===== src/rtl/alu_pkg.sv =====
// Shared definitions for the alu and its UART operand sequencer.
// Contents: default widths, the supported opcode list and the sequencer
// state type.
package alu_pkg;

    localparam int unsigned NB_DATA_DEF = 8;
    localparam int unsigned NB_OP_DEF   = 6;

    localparam logic [5:0] OP_ADD = 6'b100000;
    localparam logic [5:0] OP_SUB = 6'b100010;
    localparam logic [5:0] OP_AND = 6'b100100;
    localparam logic [5:0] OP_OR  = 6'b100101;
    localparam logic [5:0] OP_XOR = 6'b100110;
    localparam logic [5:0] OP_NOR = 6'b100111;
    localparam logic [5:0] OP_SRA = 6'b000011;
    localparam logic [5:0] OP_SRL = 6'b000010;

    typedef enum logic [2:0] {
        S_WAIT_A  = 3'd0,
        S_WAIT_B  = 3'd1,
        S_WAIT_OP = 3'd2,
        S_CALC    = 3'd3,
        S_WAIT_TX = 3'd4
    } state_e;

endpackage


===== src/rtl/alu_uart_interface_if.sv =====
// Bus between the operand sequencer and its surroundings (uart_rx, uart_tx,
// alu). master: the sequencer. slave: the UART/alu side.
//   rx_data/rx_done   received byte + 1-cycle strobe
//   data_a/data_b     operands to alu
//   operation         opcode to alu
//   alu_result        combinational alu result
//   tx_data/tx_start  result byte + 1-cycle start strobe to uart_tx
//   tx_done           1-cycle strobe from uart_tx
//   op_error          1-cycle strobe: unsupported opcode
//   rx_overrun        1-cycle strobe: RX byte dropped
interface alu_uart_interface_if #(
    parameter int unsigned NB_DATA = 8,
    parameter int unsigned NB_OP   = 6
);
    logic [NB_DATA-1:0] rx_data;
    logic               rx_done;
    logic [NB_DATA-1:0] data_a;
    logic [NB_DATA-1:0] data_b;
    logic [NB_OP-1:0]   operation;
    logic [NB_DATA-1:0] alu_result;
    logic [NB_DATA-1:0] tx_data;
    logic               tx_start;
    logic               tx_done;
    logic               op_error;
    logic               rx_overrun;

    modport master (
        input  rx_data, rx_done, alu_result, tx_done,
        output data_a, data_b, operation, tx_data, tx_start, op_error, rx_overrun
    );

    modport slave (
        output rx_data, rx_done, alu_result, tx_done,
        input  data_a, data_b, operation, tx_data, tx_start, op_error, rx_overrun
    );
endinterface


===== src/rtl/alu_op_check.sv =====
// Combinational opcode validity check, shared with the alu so both blocks
// accept exactly the same opcode list.
//   i_operation  opcode under test
//   o_valid      1 when the opcode is supported
module alu_op_check
    import alu_pkg::*;
#(
    parameter int unsigned NB_OP = NB_OP_DEF
) (
    input  logic [NB_OP-1:0] i_operation,
    output logic             o_valid
);
    always_comb begin
        o_valid = i_operation inside {
            NB_OP'(OP_ADD), NB_OP'(OP_SUB), NB_OP'(OP_AND), NB_OP'(OP_OR),
            NB_OP'(OP_XOR), NB_OP'(OP_NOR), NB_OP'(OP_SRA), NB_OP'(OP_SRL)
        };
    end
endmodule


===== src/rtl/alu_uart_interface.sv =====
// Operand sequencer / result return path between uart_rx, alu and uart_tx.
// Collects A, B and opcode bytes, holds them on the alu inputs, captures the
// alu result and starts a UART transmission of it.
//   i_clk    system clock, rising edge
//   i_reset  asynchronous active-low reset
//   bus      alu_uart_interface_if.master (RX, alu, TX and status strobes)
module alu_uart_interface
    import alu_pkg::*;
#(
    parameter int unsigned NB_DATA = NB_DATA_DEF,
    parameter int unsigned NB_OP   = NB_OP_DEF
) (
    input  logic                  i_clk,
    input  logic                  i_reset,
    alu_uart_interface_if.master  bus
);
    state_e             state_q,    state_d;
    logic [NB_DATA-1:0] data_a_q,   data_a_d;
    logic [NB_DATA-1:0] data_b_q,   data_b_d;
    logic [NB_OP-1:0]   op_q,       op_d;
    logic               op_pend_q,  op_pend_d;
    logic [NB_DATA-1:0] tx_data_q,  tx_data_d;
    logic               tx_start_q, tx_start_d;
    logic               op_err_q,   op_err_d;
    logic               overrun_q,  overrun_d;
    logic               op_valid;

    // Validity is judged on the registered opcode, i.e. the value the alu sees.
    alu_op_check #(.NB_OP(NB_OP)) u_op_check (
        .i_operation (op_q),
        .o_valid     (op_valid)
    );

    always_ff @(posedge i_clk or negedge i_reset) begin
        if (!i_reset) begin
            state_q    <= S_WAIT_A;
            data_a_q   <= '0;
            data_b_q   <= '0;
            op_q       <= '0;
            op_pend_q  <= 1'b0;
            tx_data_q  <= '0;
            tx_start_q <= 1'b0;
            op_err_q   <= 1'b0;
            overrun_q  <= 1'b0;
        end else begin
            state_q    <= state_d;
            data_a_q   <= data_a_d;
            data_b_q   <= data_b_d;
            op_q       <= op_d;
            op_pend_q  <= op_pend_d;
            tx_data_q  <= tx_data_d;
            tx_start_q <= tx_start_d;
            op_err_q   <= op_err_d;
            overrun_q  <= overrun_d;
        end
    end

    always_comb begin
        state_d    = state_q;
        data_a_d   = data_a_q;
        data_b_d   = data_b_q;
        op_d       = op_q;
        op_pend_d  = 1'b0;
        tx_data_d  = tx_data_q;
        tx_start_d = 1'b0;
        op_err_d   = 1'b0;
        overrun_d  = 1'b0;
        unique case (state_q)
            S_WAIT_A: begin
                if (bus.rx_done) begin
                    data_a_d = bus.rx_data;
                    state_d  = S_WAIT_B;
                end
            end
            S_WAIT_B: begin
                if (bus.rx_done) begin
                    data_b_d = bus.rx_data;
                    state_d  = S_WAIT_OP;
                end
            end
            S_WAIT_OP: begin
                // Opcode is registered first, then checked one cycle later;
                // this places the TX start two cycles after the opcode edge.
                if (op_pend_q) begin
                    overrun_d = bus.rx_done;
                    if (op_valid) begin
                        state_d = S_CALC;
                    end else begin
                        op_err_d = 1'b1;
                        state_d  = S_WAIT_A;
                    end
                end else if (bus.rx_done) begin
                    op_d      = bus.rx_data[NB_OP-1:0];
                    op_pend_d = 1'b1;
                end
            end
            S_CALC: begin
                overrun_d  = bus.rx_done;
                tx_data_d  = bus.alu_result;
                tx_start_d = 1'b1;
                state_d    = S_WAIT_TX;
            end
            S_WAIT_TX: begin
                overrun_d = bus.rx_done;
                // A done strobe coincident with our own start belongs to
                // nothing we launched.
                if (bus.tx_done && !tx_start_q) begin
                    state_d = S_WAIT_A;
                end
            end
            default: state_d = S_WAIT_A;
        endcase
    end

    assign bus.data_a     = data_a_q;
    assign bus.data_b     = data_b_q;
    assign bus.operation  = op_q;
    assign bus.tx_data    = tx_data_q;
    assign bus.tx_start   = tx_start_q;
    assign bus.op_error   = op_err_q;
    assign bus.rx_overrun = overrun_q;
endmodule

===== src/flat_wrapper.sv =====
// flat-port wrapper written by rule: the top's interface ports become plain ports
module alu_uart_interface_flat import alu_pkg::*;
#(
    parameter int unsigned NB_DATA = NB_DATA_DEF,
    parameter int unsigned NB_OP   = NB_OP_DEF
)
  (i_clk, i_reset, bus_rx_data, bus_rx_done, bus_alu_result, bus_tx_done, bus_data_a, bus_data_b, bus_operation, bus_tx_data, bus_tx_start, bus_op_error, bus_rx_overrun);
  alu_uart_interface_if #(.NB_DATA(NB_DATA), .NB_OP(NB_OP)) bus_i ();
  input  logic i_clk;
  input  logic i_reset;
  input wire logic [$bits(bus_i.rx_data)-1:0] bus_rx_data;
  input wire logic [$bits(bus_i.rx_done)-1:0] bus_rx_done;
  input wire logic [$bits(bus_i.alu_result)-1:0] bus_alu_result;
  input wire logic [$bits(bus_i.tx_done)-1:0] bus_tx_done;
  output wire logic [$bits(bus_i.data_a)-1:0] bus_data_a;
  output wire logic [$bits(bus_i.data_b)-1:0] bus_data_b;
  output wire logic [$bits(bus_i.operation)-1:0] bus_operation;
  output wire logic [$bits(bus_i.tx_data)-1:0] bus_tx_data;
  output wire logic [$bits(bus_i.tx_start)-1:0] bus_tx_start;
  output wire logic [$bits(bus_i.op_error)-1:0] bus_op_error;
  output wire logic [$bits(bus_i.rx_overrun)-1:0] bus_rx_overrun;
  assign bus_i.rx_data = bus_rx_data;
  assign bus_i.rx_done = bus_rx_done;
  assign bus_i.alu_result = bus_alu_result;
  assign bus_i.tx_done = bus_tx_done;
  assign bus_data_a = bus_i.data_a;
  assign bus_data_b = bus_i.data_b;
  assign bus_operation = bus_i.operation;
  assign bus_tx_data = bus_i.tx_data;
  assign bus_tx_start = bus_i.tx_start;
  assign bus_op_error = bus_i.op_error;
  assign bus_rx_overrun = bus_i.rx_overrun;
  alu_uart_interface #(.NB_DATA(NB_DATA), .NB_OP(NB_OP)) u_core (.i_clk(i_clk), .i_reset(i_reset), .bus(bus_i));
endmodule

===== config.mk =====
export PLATFORM = asap7
export DESIGN_NAME = alu_uart_interface_flat
export DESIGN_NICKNAME = d
export VERILOG_FILES = /design/src/rtl/alu_pkg.sv /design/src/rtl/alu_uart_interface_if.sv /design/src/rtl/alu_op_check.sv /design/src/rtl/alu_uart_interface.sv /design/src/flat_wrapper.sv
export SDC_FILE = /design/constraint.sdc
export NUM_CORES = 1
export LEC_CHECK = 0
export BUFFER_PORTS_ARGS = -buffer_cell BUFx2_ASAP7_75t_R
export CORE_MARGIN = 2.5
export CORE_UTILIZATION = 31
export CORNER = TC
export CTS_CLUSTER_DIAMETER = 30
export DETAILED_ROUTE_END_ITERATION = 16
export GPL_TIMING_DRIVEN = 0
export PLACE_DENSITY = 0.64
export SYNTH_ARGS = -nofsm -noshare
export SYNTH_HDL_FRONTEND = slang
export SYNTH_SLANG_ARGS = --single-unit

===== constraint.sdc =====
# times in ps, capacitances in fF
create_clock -name i_clk -period 330 [get_ports i_clk]
set_clock_uncertainty 20 [all_clocks]
set_input_delay 66 -clock i_clk [delete_from_list [all_inputs] [get_ports i_clk]]
set_output_delay 66 -clock i_clk [all_outputs]
set_load 0.5 [all_outputs]

== Word level (Yosys, flattened, before mapping) ==
Cells that the tools add are included.

* Memories kept: 0
* Output and inout bits: 33
* Bits in latches: 0
* Bits in registers: 37
* Bits in read-only memories: 0
* Bits in writable memories: 0

* Bitwise logic cells: 1
* Equality and inequality tests: 16
* Reduce and logical (&&, ||, !) cells: 9
* Multiplexer cells: 15
* Div/mod/pow operators: 0
* Shift operators: 0
* Multipliers: 0
* $add $sub $neg: 0
* $lt $le $gt $ge: 0

{| class="wikitable"
|+ Operators by type and width
! cell !! count
|-
| 6-bit equality test, second input constant || 6
|-
| 3-bit one-hot mux with 5 select lines || 1
|-
| 6-bit by 2-bit equality test with 1-bit output, second input constant || 2
|-
| 3-bit 2-to-1 mux || 4
|-
| 1-bit 2-to-1 mux || 8
|-
| 8-bit nonzero test || 1
|-
| 3-bit by 2-bit equality test with 1-bit output, second input constant || 2
|-
| 2-bit by 1-bit inequality test with 1-bit output, second input constant || 2
|-
| 2-bit inequality test, second input constant || 2
|-
| 2-bit AND reduction || 2
|-
| 4-bit AND reduction || 1
|-
| 3-bit by 1-bit equality test with 1-bit output, second input constant || 1
|-
| 3-bit equality test, second input constant || 1
|-
| 3-bit zero test || 1
|-
| 3-bit AND reduction || 1
|-
| 2-bit 2-to-1 mux || 1
|-
| 1-bit one-hot mux with 2 select lines || 1
|-
| 2-bit OR reduction || 1
|-
| 1-bit logical AND || 1
|-
| 1-bit zero test || 1
|-
| 1-bit inverter || 1
|}

== Depth between registers and ports, before layout ==
Gate-level depths: netlist of the first run.

* Depth after elaboration: 5
* Depth in mapped cells: 6
* Mapped depth without buffers: 4

== Modules after synthesis ==
Synthesis of the first run repeated with hierarchy kept, for this count alone.

* Cell total of the unflattened synthesis: 172
* Area total of the unflattened synthesis: 24.932 um^2

{| class="wikitable"
|+ Modules (own cells, without submodules)
! module !! cells each !! area each (um^2) !! times used
|-
| alu_uart_interface || 167 || 24.509 || 1
|-
| alu_op_check || 5 || 0.423 || 1
|}

== Least setup slack after synthesis of the first run ==
OpenSTA, ideal clock, no wires.

* Kind: reg-to-reg
* Start point: register u_core.state_q[0]
* End point: register u_core.data_b_q[6], in the netlist u_core.bus.data_b[6]
* Data required time: 301.6 ps
* Slack: 89.7 ps
* Cell stages (with the launch flop): 7
* Arrival: 211.9 ps
* Cell sequence: DFFASRHQNx1 -> INVx4 -> AND4x1 -> BUFx6f -> BUFx12f -> NOR2x1 -> AO21x2

* Word-level cells in the longest chain between the ends: 2

{| class="wikitable"
|+ RTL lines
! what !! line !! RTL
|-
| from (decl) || alu_uart_interface.sv:17 || <nowiki>state_e state_q, state_d;</nowiki>
|-
| from (signal assigned) || alu_uart_interface.sv:46 || <nowiki>state_q <= state_d;</nowiki>
|-
| 3-bit by 1-bit equality test with 1-bit output || alu_uart_interface.sv:68 || <nowiki>unique case (state_q)</nowiki>
|-
| 2-bit AND reduction (no line) || - ||
|-
| to (signal assigned) || alu_uart_interface.sv:48 || <nowiki>data_b_q <= data_b_d;</nowiki>
|-
| to (decl) || alu_uart_interface.sv:19 || <nowiki>logic [NB_DATA-1:0] data_b_q, data_b_d;</nowiki>
|}

No other way between the ends.
A chain may end at the register's enable or synchronous reset.

== Final worst setup path of the first run ==
* Start point: register u_core.state_q[0]
* End point: register u_core.data_b_q[7], in the netlist u_core.bus.data_b[7]

The elaborated chain is that of the path after synthesis.

==> results of run 1 <==
-- worst reg2reg max path: stages, from the launching register on --
cell	delay, ps
DFFASRHQNx1	96
INVx4	20
AND4x1	34
BUFx6f	25
BUFx12f	24
NOR2x1	10
AO21x2	27
-- flip-flops by register name, summed over array words and instances (netlist names) --
| signal | count |
|---|---|
| u_core.bus.rx_overrun | 1 |
| u_core.bus.data_b | 8 |
| u_core.op_pend_q | 1 |
| u_core.bus.operation | 6 |
| u_core.bus.tx_data | 8 |
| u_core.state_q | 3 |
| u_core.bus.op_error | 1 |
| u_core.bus.data_a | 8 |
| u_core.bus.tx_start | 1 |
-- cell usage in the layout, fill, tap and decap left out --
master	count
AND2x2	9
AND3x1	5
AND4x1	3
AND4x2	2
AND5x2	1
AO21x1	29
AO21x2	2
BUFx12f	1
BUFx2	58
BUFx6f	5
BUFx8	1
DFFASRHQNx1	37
INVx1	36
INVx3	1
INVx4	2
NAND2x1	1
NAND3x1	1
NOR2x1	20
OA211x2	1
OA21x2	4
OR2x4	1
OR3x1	3
OR5x1	2
TIEHIx1	37
-- final timing paths --
check,slack (ps),endpoint,cells past startpoint,start
max in group asynchronous,237,u_core.bus.tx_data[5]$_DFFE_PN0P_,1,i_reset
min reg2reg,48,u_core.state_q[2]$_DFFE_PN0P_,2,u_core.bus.tx_start$_DFF_PN0_
max,73,u_core.bus.data_b[7]$_DFFE_PN0P_,6,u_core.state_q[0]$_DFFE_PN0P_
min,10,u_core.bus.tx_data[4]$_DFFE_PN0P_,2,bus_alu_result[4]
max reg2reg,73,u_core.bus.data_b[7]$_DFFE_PN0P_,6,u_core.state_q[0]$_DFFE_PN0P_
min in group asynchronous,20,u_core.bus.data_b[5]$_DFFE_PN0P_,1,i_reset
-- per-layer routing --
metal	track usage (%)	up-vias	routed length, um
M7	0	-	0
M2	7.30	915	213
M1	-	671	-
M3	6.16	91	232
M4	2.43	34	64
M5	1.69	0	37
M6	0	0	0
-- where the power goes --
group          leakage (nW)  switching, mW  internal [mW]
clock network         0.648         0.0406         0.0286
logic                  13.9          0.120          0.166
registers              6.19         0.0448          0.209
-- through the flow --
| stage | worst slack (ps) | utilization (%) | total power, mW | area, um^2 |
|---|---|---|---|---|
| 2_1_floorplan | 89.7 | - | 0.456 | 26.4 |
| 3_5_place_dp | 77.2 | 41.9 | 0.550 | 32.0 |
| 3_3_place_gp | 78.3 | 41.9 | 0.548 | 32.0 |
| 6_report | 73.1 | 42.7 | 0.609 | 32.7 |
| 5_1_grt | 67.8 | 42.7 | 0.642 | 32.7 |
| 4_1_cts | 75.6 | 42.7 | 0.618 | 32.7 |
-- cell type report --
type	instances	share of cell area, %
clock buffer	7	1.88
multi-input combinational	84	24.3
tie	37	4.96
inverter	39	5.58
tap	64	5.71
buffer	6	3.04
timing repair buffer	52	11.6
sequential	37	42.9
-- cells by family after synthesis --
kind of cell | after synthesis | share of synthesized area [%]
AO/OA/AOI/OAI | 36 | 13.2
buffers and inverters | 45 | 11.3
flip-flops | 37 | 56.5
other | 1 | 0.176
AND/OR/NAND/NOR | 48 | 18.8
==> results.md, run 1 <==
* Post-CTS Setup Repair Bufs at 0
* # rows at 32
* Nets at 282
* Ys async rst share at 100%
* Mapped Cells at 167
* Mapped cell area at 24.8 um^2
* Clk sinks at 37
* Starting density of the core at 32.4%
* Detailed Place HPWL at 435 um
* Critical path class: reg2reg
* Synth area leaders: DFFASRHQNx1, AO21x1, NOR2x1
* Clock slew at reported path FFs at 31 ps
* Final Hold Fails at 0
* Core area at 76.5 um^2
* Worst path max stage delay at 96 ps
* Minimum clock period at 257 ps
* Post-Route WL at 547 um
* Port Buffers at 52
* VDD IR max at 0.00319 V
* Fmax at 3890 MHz
* Total gr overflow at 0
* Residual DRC at 0
* PostCTS Resize Cnt at 0
* Crit-path max FO at 10
* Io pins at 53
* Worst slew pin tran at 163 ps
* Placed Cells at 319
* Commonest cells post-synth: DFFASRHQNx1, INVx1, AO21x1
* Vias in the first global route at 1,659
* Leak at 20.8 nW
* WL per Instance at 1.68 um
* Register area at 14.0 um^2
* Initial drt markers at 59
* Largest delay share family, worst path: flip-flops
* Yosys reg bits at 37
* Die width at 13.9 um
* Clk root buf: BUFx2
* Vias post-DR at 1,711
* Clock Tree Buf Depth at 2
* DRT Pass-1 Iters at 4
* YS warnings at 1
* CP max-delay cell: DFFASRHQNx1
* Yosys top cell by area: DFFASRHQNx1
* H-tree lvl count at 2
* Status: complete, no violations
* Headroom to the max-slew limit at 49.2%
* Pwr/cell area at 18,600 mW/mm^2
* Setup TNS at 0 ps
* Area of the multi-input gates at 7.93 um^2
* Max-cap viol count at 0
* Non-Filler Instances at 326
* CTS buffer count at 5
* Synth unique cells at 22
* CP Cell Sequence: INVx4 > AND4x1 > BUFx6f > BUFx12f > NOR2x1 > AO21x2
* Vias per Instance at 5.25
* Layout area overhead at 31.6%
* CTS tree: built
* WP data required at 360 ps
* RSZ-0062 raised after global routing: false
* Final period utilization at 77.8%
* Die Height at 13.9 um
* First-pass GRT wire length at 869 um
* Setup crit end kind: register
* Pin count of the biggest net entering global routing at 38
* Hold slack at 9.55 ps
* Critical Path AT at 287 ps
* Most used DFF post-synth: DFFASRHQNx1
* Die footprint at 195 um^2
* Tot GR Track Use at 3.55%
* Routability Congestion at 0.540
* Type of origin of the critical path: register
* Share of layout cells above drive strength 1 at 33.6%
* ANT cells at 0
* Hold WC Path Type: in2reg
* Hold buffer count at cts at 0
* Slew Viols, Final at 0
* Share of the synthesized area in the top cell type at 56.5%
* Most common cell in the netlist: DFFASRHQNx1
* Fill cells at 436
* Buf+Inv Stages, Crit Path at 3
* DRT antenna net count at 0
* Clock latency on the worst-skew pair at 52 ps
* Synthesized area per cell at 0.149 um^2
* Final setup viols at 0
* Sequential fraction of the synthesis area at 56.5%
Note: power is estimated with default switching activity, not from simulation.
==> inputs of run 2 (changes only) <==
==> constraint.sdc (replaced) <==
# times in ps, capacitances in fF
create_clock -name i_clk -period 250 [get_ports i_clk]
set_clock_uncertainty 20 [all_clocks]
set_input_delay 50 -clock i_clk [delete_from_list [all_inputs] [get_ports i_clk]]
set_output_delay 50 -clock i_clk [all_outputs]
set_load 0.5 [all_outputs]
==> run 2 against run 1 <==
Fmax grew 5.6%. Worst hold slack lost 6.3 ps. Global-route usage grew 0.078 points. Setup slack lost 66 ps.
==> results.md, run 2 (synthesis gave the netlist of run 1 again) <==
* Status: complete, no violations (unchanged)
* Non-Filler Instances at 348 (was 326)
* Grt M4 use at 2.25% (was 2.43%)
* Leak at 22.8 nW (was 20.8 nW)
* M3 Track Usage GR at 6.64% (was 6.16%)
* Clock Tree Buf Depth at 2 (unchanged)
* Critical Path AT at 273 ps (was 287 ps)
* VDD IR max at 0.00426 V (was 0.00319 V)
* Clk sinks at 37 (unchanged)
* CTS tree: built (unchanged)
* Leading cell type in the layout, fill and taps excluded: BUFx2 (unchanged)
* Io pins at 53 (unchanged)
* Grt peak-use layer: M2 (unchanged)
* PostCTS Resize Cnt at 0 (unchanged)
* Die footprint at 195 um^2 (unchanged)
* Fmax at 4110 MHz (was 3890 MHz)
* CP Cell Sequence: INVx4 > AND4x1 > BUFx6f > BUFx12f > NOR2x1 > AO21x2 (unchanged)
* Post-Route WL at 559 um (was 547 um)
* Pin count of the biggest net entering global routing at 38 (unchanged)
* Dpl cell area at 32.0 um^2 (unchanged)
* Crit-path max FO at 10 (unchanged)
* Initial drt markers at 50 (was 59)
* M2 Use GR at 7.61% (was 7.30%)
* Minimum clock period at 243 ps (was 257 ps)
* Worst path max stage delay at 85 ps (was 96 ps)
* # rows at 32 (unchanged)
* Share of layout cells above drive strength 1 at 38.7% (was 33.6%)
* Vias in the first global route at 1,728 (was 1,659)
* Final period utilization at 97.3% (was 77.8%)
* Clock slew at reported path FFs at 34 ps (was 31 ps)
* Pwr/cell area at 23,900 mW/mm^2 (was 18,600 mW/mm^2)
* Layout area overhead at 38.8% (was 31.6%)
* Port Buffers at 52 (unchanged)
* Nets at 304 (was 282)
* Final setup viols at 0 (unchanged)
* Headroom to the max-slew limit at 49.6% (was 49.2%)
* Tot GR Track Use at 3.63% (was 3.55%)
* Setup crit end kind: register (unchanged)
* Routability Congestion at 0.540 (unchanged)
* Slew Viols, Final at 0 (unchanged)
* Vias per Instance at 5.09 (was 5.25)
* Worst slew pin tran at 161 ps (was 163 ps)
* Total gr overflow at 0 (unchanged)
* DRT antenna net count at 0 (unchanged)
* H-tree lvl count at 2 (unchanged)
* Type of origin of the critical path: register (unchanged)
* Critical path class: reg2reg (unchanged)
* Setup Slack @ Placement at -2.85 ps (was 77.2 ps)
* Hold WC Path Type: in2async (was in2reg)
* Clk root buf: BUFx2 (unchanged)
* Final Hold Fails at 0 (unchanged)
* Residual DRC at 0 (unchanged)
* WL per Instance at 1.61 um (was 1.68 um)
* Starting density of the core at 32.4% (unchanged)
* Max-cap viol count at 0 (unchanged)
* Die width at 13.9 um (unchanged)
* Clock latency on the worst-skew pair at 52 ps (about the same)
* Die Height at 13.9 um (unchanged)
* Detailed Place HPWL at 435 um (unchanged)
* Vias post-DR at 1,772 (was 1,711)
* Placed Cells at 319 (unchanged)
* Fin area at 34.4 um^2 (was 32.7 um^2)
* Most frequent cells in the layout: BUFx2, DFFASRHQNx1, TIEHIx1 (unchanged)
* WP data required at 280 ps (was 360 ps)
* DRT Pass-1 Iters at 3 (was 4)
* CP max-delay cell: DFFASRHQNx1 (unchanged)
* Slack of the critical path at 6.76 ps (was 73.1 ps)
* First-pass GRT wire length at 901 um (was 869 um)
* Setup TNS at 0 ps (unchanged)
* Core Util, Final at 45.0% (was 42.7%)
* CTS buffer count at 5 (unchanged)
* Core area at 76.5 um^2 (unchanged)
* ANT cells at 0 (unchanged)
-- run 2: worst paths after layout --
path                                                    start                                 to  slack (ps)  depth (start not counted)
min in group i_clk                          bus_alu_result[6]  u_core.bus.tx_data[6]$_DFFE_PN0P_          11                          3
worst max-delay path            u_core.state_q[0]$_DFFE_PN0P_   u_core.bus.data_b[7]$_DFFE_PN0P_           7                          6
max in group asynchronous                             i_reset      u_core.state_q[0]$_DFFE_PN0P_         173                          1
worst min-delay path                                  i_reset   u_core.bus.data_b[5]$_DFFE_PN0P_           3                          1
worst min register to register  u_core.bus.tx_start$_DFF_PN0_      u_core.state_q[2]$_DFFE_PN0P_          49                          2
worst max register to register  u_core.state_q[0]$_DFFE_PN0P_   u_core.bus.data_b[7]$_DFFE_PN0P_           7                          6
-- run 2: layer usage --
layer | routed length [um] | up-vias | part of all wire, %
M5 | 29 | 0 | 5.2
M2 | 219 | 932 | 39
M4 | 59 | 32 | 11
M6 | 0 | 0 | 0
M1 | - | 715 | -
M7 | 0 | - | 0
M3 | 250 | 93 | 45
-- run 2: worst max-delay path, delay by kind of cell, from the launching register on --
family	cells	cell delay, ps
compound gates	1	26
simple gates	2	43
buf+inv	3	64
flops	1	85
-- run 2: what timing repair did --
item                       CTS  global route
hold buffers                18             0
hold endpoints to repair    30             0
setup buffers                2             2
setup endpoints to repair    9             9
cloned                       0             0
-- run 2: per-stage QoR --
| stage | hold WS (ps) | power, mW |
|---|---|---|
| 6_report | 3.26 | 0.824 |
| 5_1_grt | 4.94 | 0.870 |
| 4_1_cts | 6.58 | 0.830 |
| 3_5_place_dp | 52.7 | 0.726 |
| 3_3_place_gp | 52.4 | 0.723 |
| 2_1_floorplan | 8.84 | 0.602 |
-- run 2: power breakdown --
group | internal (mW) | total [mW] | switching [mW]
sequential | 0.276 | 0.329 | 0.0539
clock | 0.0377 | 0.0915 | 0.0538
combinational | 0.236 | 0.403 | 0.168
total | 0.549 | 0.824 | 0.275
-- run 2: cell type report --
class / instances / area (um^2)
fillers: 431 / 42.1
flip-flops and latches: 37 / 14.0
multi-input cells: 84 / 7.93
repair buffers: 74 / 5.57
well taps: 64 / 1.87
inverters: 39 / 1.82
tie cells: 37 / 1.62
plain buffers: 6 / 0.991
clock buffers: 7 / 0.612
==> inputs of run 3 (changes only) <==
--- a/config.mk
+++ b/config.mk
@@ -5,11 +5,12 @@
 export SDC_FILE = /design/constraint.sdc
 export NUM_CORES = 1
 export LEC_CHECK = 0
+export ABC_AREA = 1
 export BUFFER_PORTS_ARGS = -buffer_cell BUFx2_ASAP7_75t_R
 export CORE_MARGIN = 2.5
 export CORE_UTILIZATION = 31
 export CORNER = TC
-export CTS_CLUSTER_DIAMETER = 30
+export CTS_CLUSTER_DIAMETER = 50
 export DETAILED_ROUTE_END_ITERATION = 16
 export GPL_TIMING_DRIVEN = 0
 export PLACE_DENSITY = 0.64
==> run 3 against run 2 <==
Power rose by 5.6%. Count of clock-buffer cells in the layout rose by 1. Global-route usage up 0.088 points. Wire length is 3.6% higher. Combinational power rose by 9.7%. Clock power up 33%. Largest power group unchanged.
==> results.md, run 3 <==
* Pin count of the biggest net entering global routing at 38 (unchanged)
* H-tree lvl count at 2 (unchanged)
* Fmax at 4120 MHz (was 4110 MHz)
* Status: complete, no violations (unchanged)
* Clock latency on the worst-skew pair at 52 ps (about the same)
* Clk sinks at 37 (unchanged)
* YS warnings at 1 (unchanged)
* Layout area overhead at 38.7% (was 38.8%)
* Yosys top cell by area: DFFASRHQNx1 (unchanged)
* Most used DFF post-synth: DFFASRHQNx1 (unchanged)
* ANT cells at 0 (unchanged)
* Total gr overflow at 0 (unchanged)
* Vias per Instance at 5.05 (was 5.09)
* Vias in the first global route at 1,796 (was 1,728)
* Share of layout cells above drive strength 1 at 35.2% (was 38.7%)
* Die footprint at 202 um^2 (was 195 um^2)
* Minimum clock period at 243 ps (about the same)
* Clk root buf: BUFx2 (unchanged)
* Share of the synthesized area in the top cell type at 53.3% (was 56.5%)
* Sequential fraction of the synthesis area at 53.3% (was 56.5%)
* Headroom to the max-slew limit at 48.1% (was 49.6%)
* Initial drt markers at 34 (was 50)
* Vias post-DR at 1,852 (was 1,772)
* Ys async rst share at 100% (unchanged)
* PostCTS Resize Cnt at 0 (unchanged)
* Crit-path max FO at 10 (unchanged)
* Dpl cell area at 33.5 um^2 (was 32.0 um^2)
* DRT Pass-1 Iters at 4 (was 3)
* DRT antenna net count at 0 (unchanged)
* Port Buffers at 51 (was 52)
* Max-cap viol count at 0 (unchanged)
* Clock Tree Buf Depth at 2 (unchanged)
* Most common cell in the netlist: INVx1 (was DFFASRHQNx1)
* Hold WC Path Type: in2async (unchanged)
* Critical path class: reg2reg (unchanged)
* VDD IR max at 0.00525 V (was 0.00426 V)
* Leak at 24.8 nW (was 22.8 nW)
* Synthesized area per cell at 0.145 um^2 (was 0.149 um^2)
* WL per Instance at 1.58 um (was 1.61 um)
* First-pass GRT wire length at 931 um (was 901 um)
* Type of origin of the critical path: register (unchanged)
* Worst path max stage delay at 78 ps (was 85 ps)
* # rows at 33 (was 32)
* Slew Viols, Final at 0 (unchanged)
* Buf+Inv Stages, Crit Path at 3 (unchanged)
* Clock slew at reported path FFs at 35 ps (was 34 ps)
* Commonest cells post-synth: INVx1, DFFASRHQNx1, NOR2x1 (was DFFASRHQNx1, INVx1, AO21x1)
* Tot GR Track Use at 3.72% (was 3.63%)
* Synth unique cells at 22 (unchanged)
* Setup crit end kind: register (unchanged)
* Final period utilization at 97.2% (was 97.3%)
* Fin area at 36.5 um^2 (was 34.4 um^2)
* Detailed Place HPWL at 456 um (was 435 um)
* Mapped Cells at 181 (was 167)
* Residual DRC at 0 (unchanged)
* CTS tree: built (unchanged)
* Routability Congestion at 0.540 (about the same)
* Die Height at 14.2 um (was 13.9 um)
* Most frequent cells in the layout: BUFx2, INVx1, DFFASRHQNx1, TIEHIx1, NOR2x1 (was BUFx2, DFFASRHQNx1, TIEHIx1)
* Largest delay share family, worst path: flip-flops (unchanged)
* Hold slack at 1.98 ps (was 3.26 ps)
* Critical Path AT at 275 ps (was 273 ps)
* RSZ-0062 raised after global routing: false
* Nets at 320 (was 304)
* Yosys reg bits at 37 (unchanged)
* Leading cell type in the layout, fill and taps excluded: BUFx2 (unchanged)
* Pwr/cell area at 23,900 mW/mm^2 (about the same)
* CTS buffer count at 5 (unchanged)
* CP max-delay cell: DFFASRHQNx1 (unchanged)
* Post-Route WL at 579 um (was 559 um)
* Final Hold Fails at 0 (unchanged)
* Core area at 81.3 um^2 (was 76.5 um^2)
* Starting density of the core at 32.4% (about the same)
* Synth area leaders: DFFASRHQNx1, NOR2x1, INVx1 (was DFFASRHQNx1, AO21x1, NOR2x1)
* Io pins at 53 (unchanged)
* Mapped cell area at 26.3 um^2 (was 24.8 um^2)
* CP Cell Sequence: INVx4 > BUFx3 > NOR2x2 > NAND2x2 > BUFx6f > NOR2x1 > AO21x2 (was INVx4 > AND4x1 > BUFx6f > BUFx12f > NOR2x1 > AO21x2)
* Final setup viols at 0 (unchanged)
* Die width at 14.2 um (was 13.9 um)
* WP data required at 282 ps (was 280 ps)
* Worst slew pin tran at 166 ps (was 161 ps)
## run 3: final timing paths
path	from	endpoint	slack [ps]	cells after the start
max	u_core.state_q[2]$_DFFE_PN0P_	u_core.bus.data_a[4]$_DFFE_PN0P_	7	7
min	i_reset	u_core.bus.tx_data[5]$_DFFE_PN0P_	2	1
max reg2reg	u_core.state_q[2]$_DFFE_PN0P_	u_core.bus.data_a[4]$_DFFE_PN0P_	7	7
min reg2reg	u_core.bus.data_b[7]$_DFFE_PN0P_	u_core.bus.data_b[7]$_DFFE_PN0P_	48	2
max in group asynchronous	i_reset	u_core.bus.tx_data[3]$_DFFE_PN0P_	171	1
min in group i_clk	bus_rx_data[6]	u_core.bus.data_b[6]$_DFFE_PN0P_	5	3
## run 3: area by class of cell
type / instances / area [um^2]
clock buffers: 8 / 0.919
tie cells: 37 / 1.62
repair buffers: 77 / 5.88
flip-flops and latches: 37 / 14.0
inverters: 46 / 2.13
plain buffers: 5 / 0.846
multi-input cells: 91 / 9.16
fillers: 454 / 44.8
well taps: 66 / 1.92
## run 3: per-layer routing
metal | wire length [um] | vias to the layer above | global-route usage (%)
M1 | - | 740 | -
M2 | 210 | 980 | 7.37
M3 | 264 | 97 | 6.97
M4 | 77 | 35 | 2.68
M5 | 27 | 0 | 1.26
M6 | 0 | 0 | 0
M7 | 0 | - | 0
## run 3: what timing repair did
item,in CTS,in global routing
pin swaps,2,1
setup buffers,6,4
gates cloned,0,0
endpoints found under the hold margin,14,2
setup endpoints to repair,33,12
hold buffers,14,2
## run 3: cells by family after synthesis
group / count (synthesis) / share of synthesized area [%]
AOI/OAI and AO/OA: 38 / 14.3
buffers and inverters: 52 / 11.7
DFF: 37 / 53.3
and+or+nand+nor: 53 / 20.5
other: 1 / 0.166
## run 3: metrics by stage
step / cells / TNS, ps / worst slack, ps / total power, mW / utilization [%]
finish: 367 / 0 / 7.04 / 0.870 / 44.9
detailed placement: 334 / -216 / -26.3 / 0.730 / 41.2
CTS: 362 / 0 / 2.58 / 0.877 / 44.4
floorplan: 217 / -35.1 / -11.8 / 0.608 / -
global placement: 334 / -175 / -24.8 / 0.726 / 41.2
global route: 367 / 0 / 0.189 / 0.915 / 44.9
## run 3: report_power, final
part	internal (mW)	switching [mW]	total, mW
sequential	0.270	0.0369	0.307
clock	0.0637	0.0581	0.122
combinational	0.218	0.223	0.442
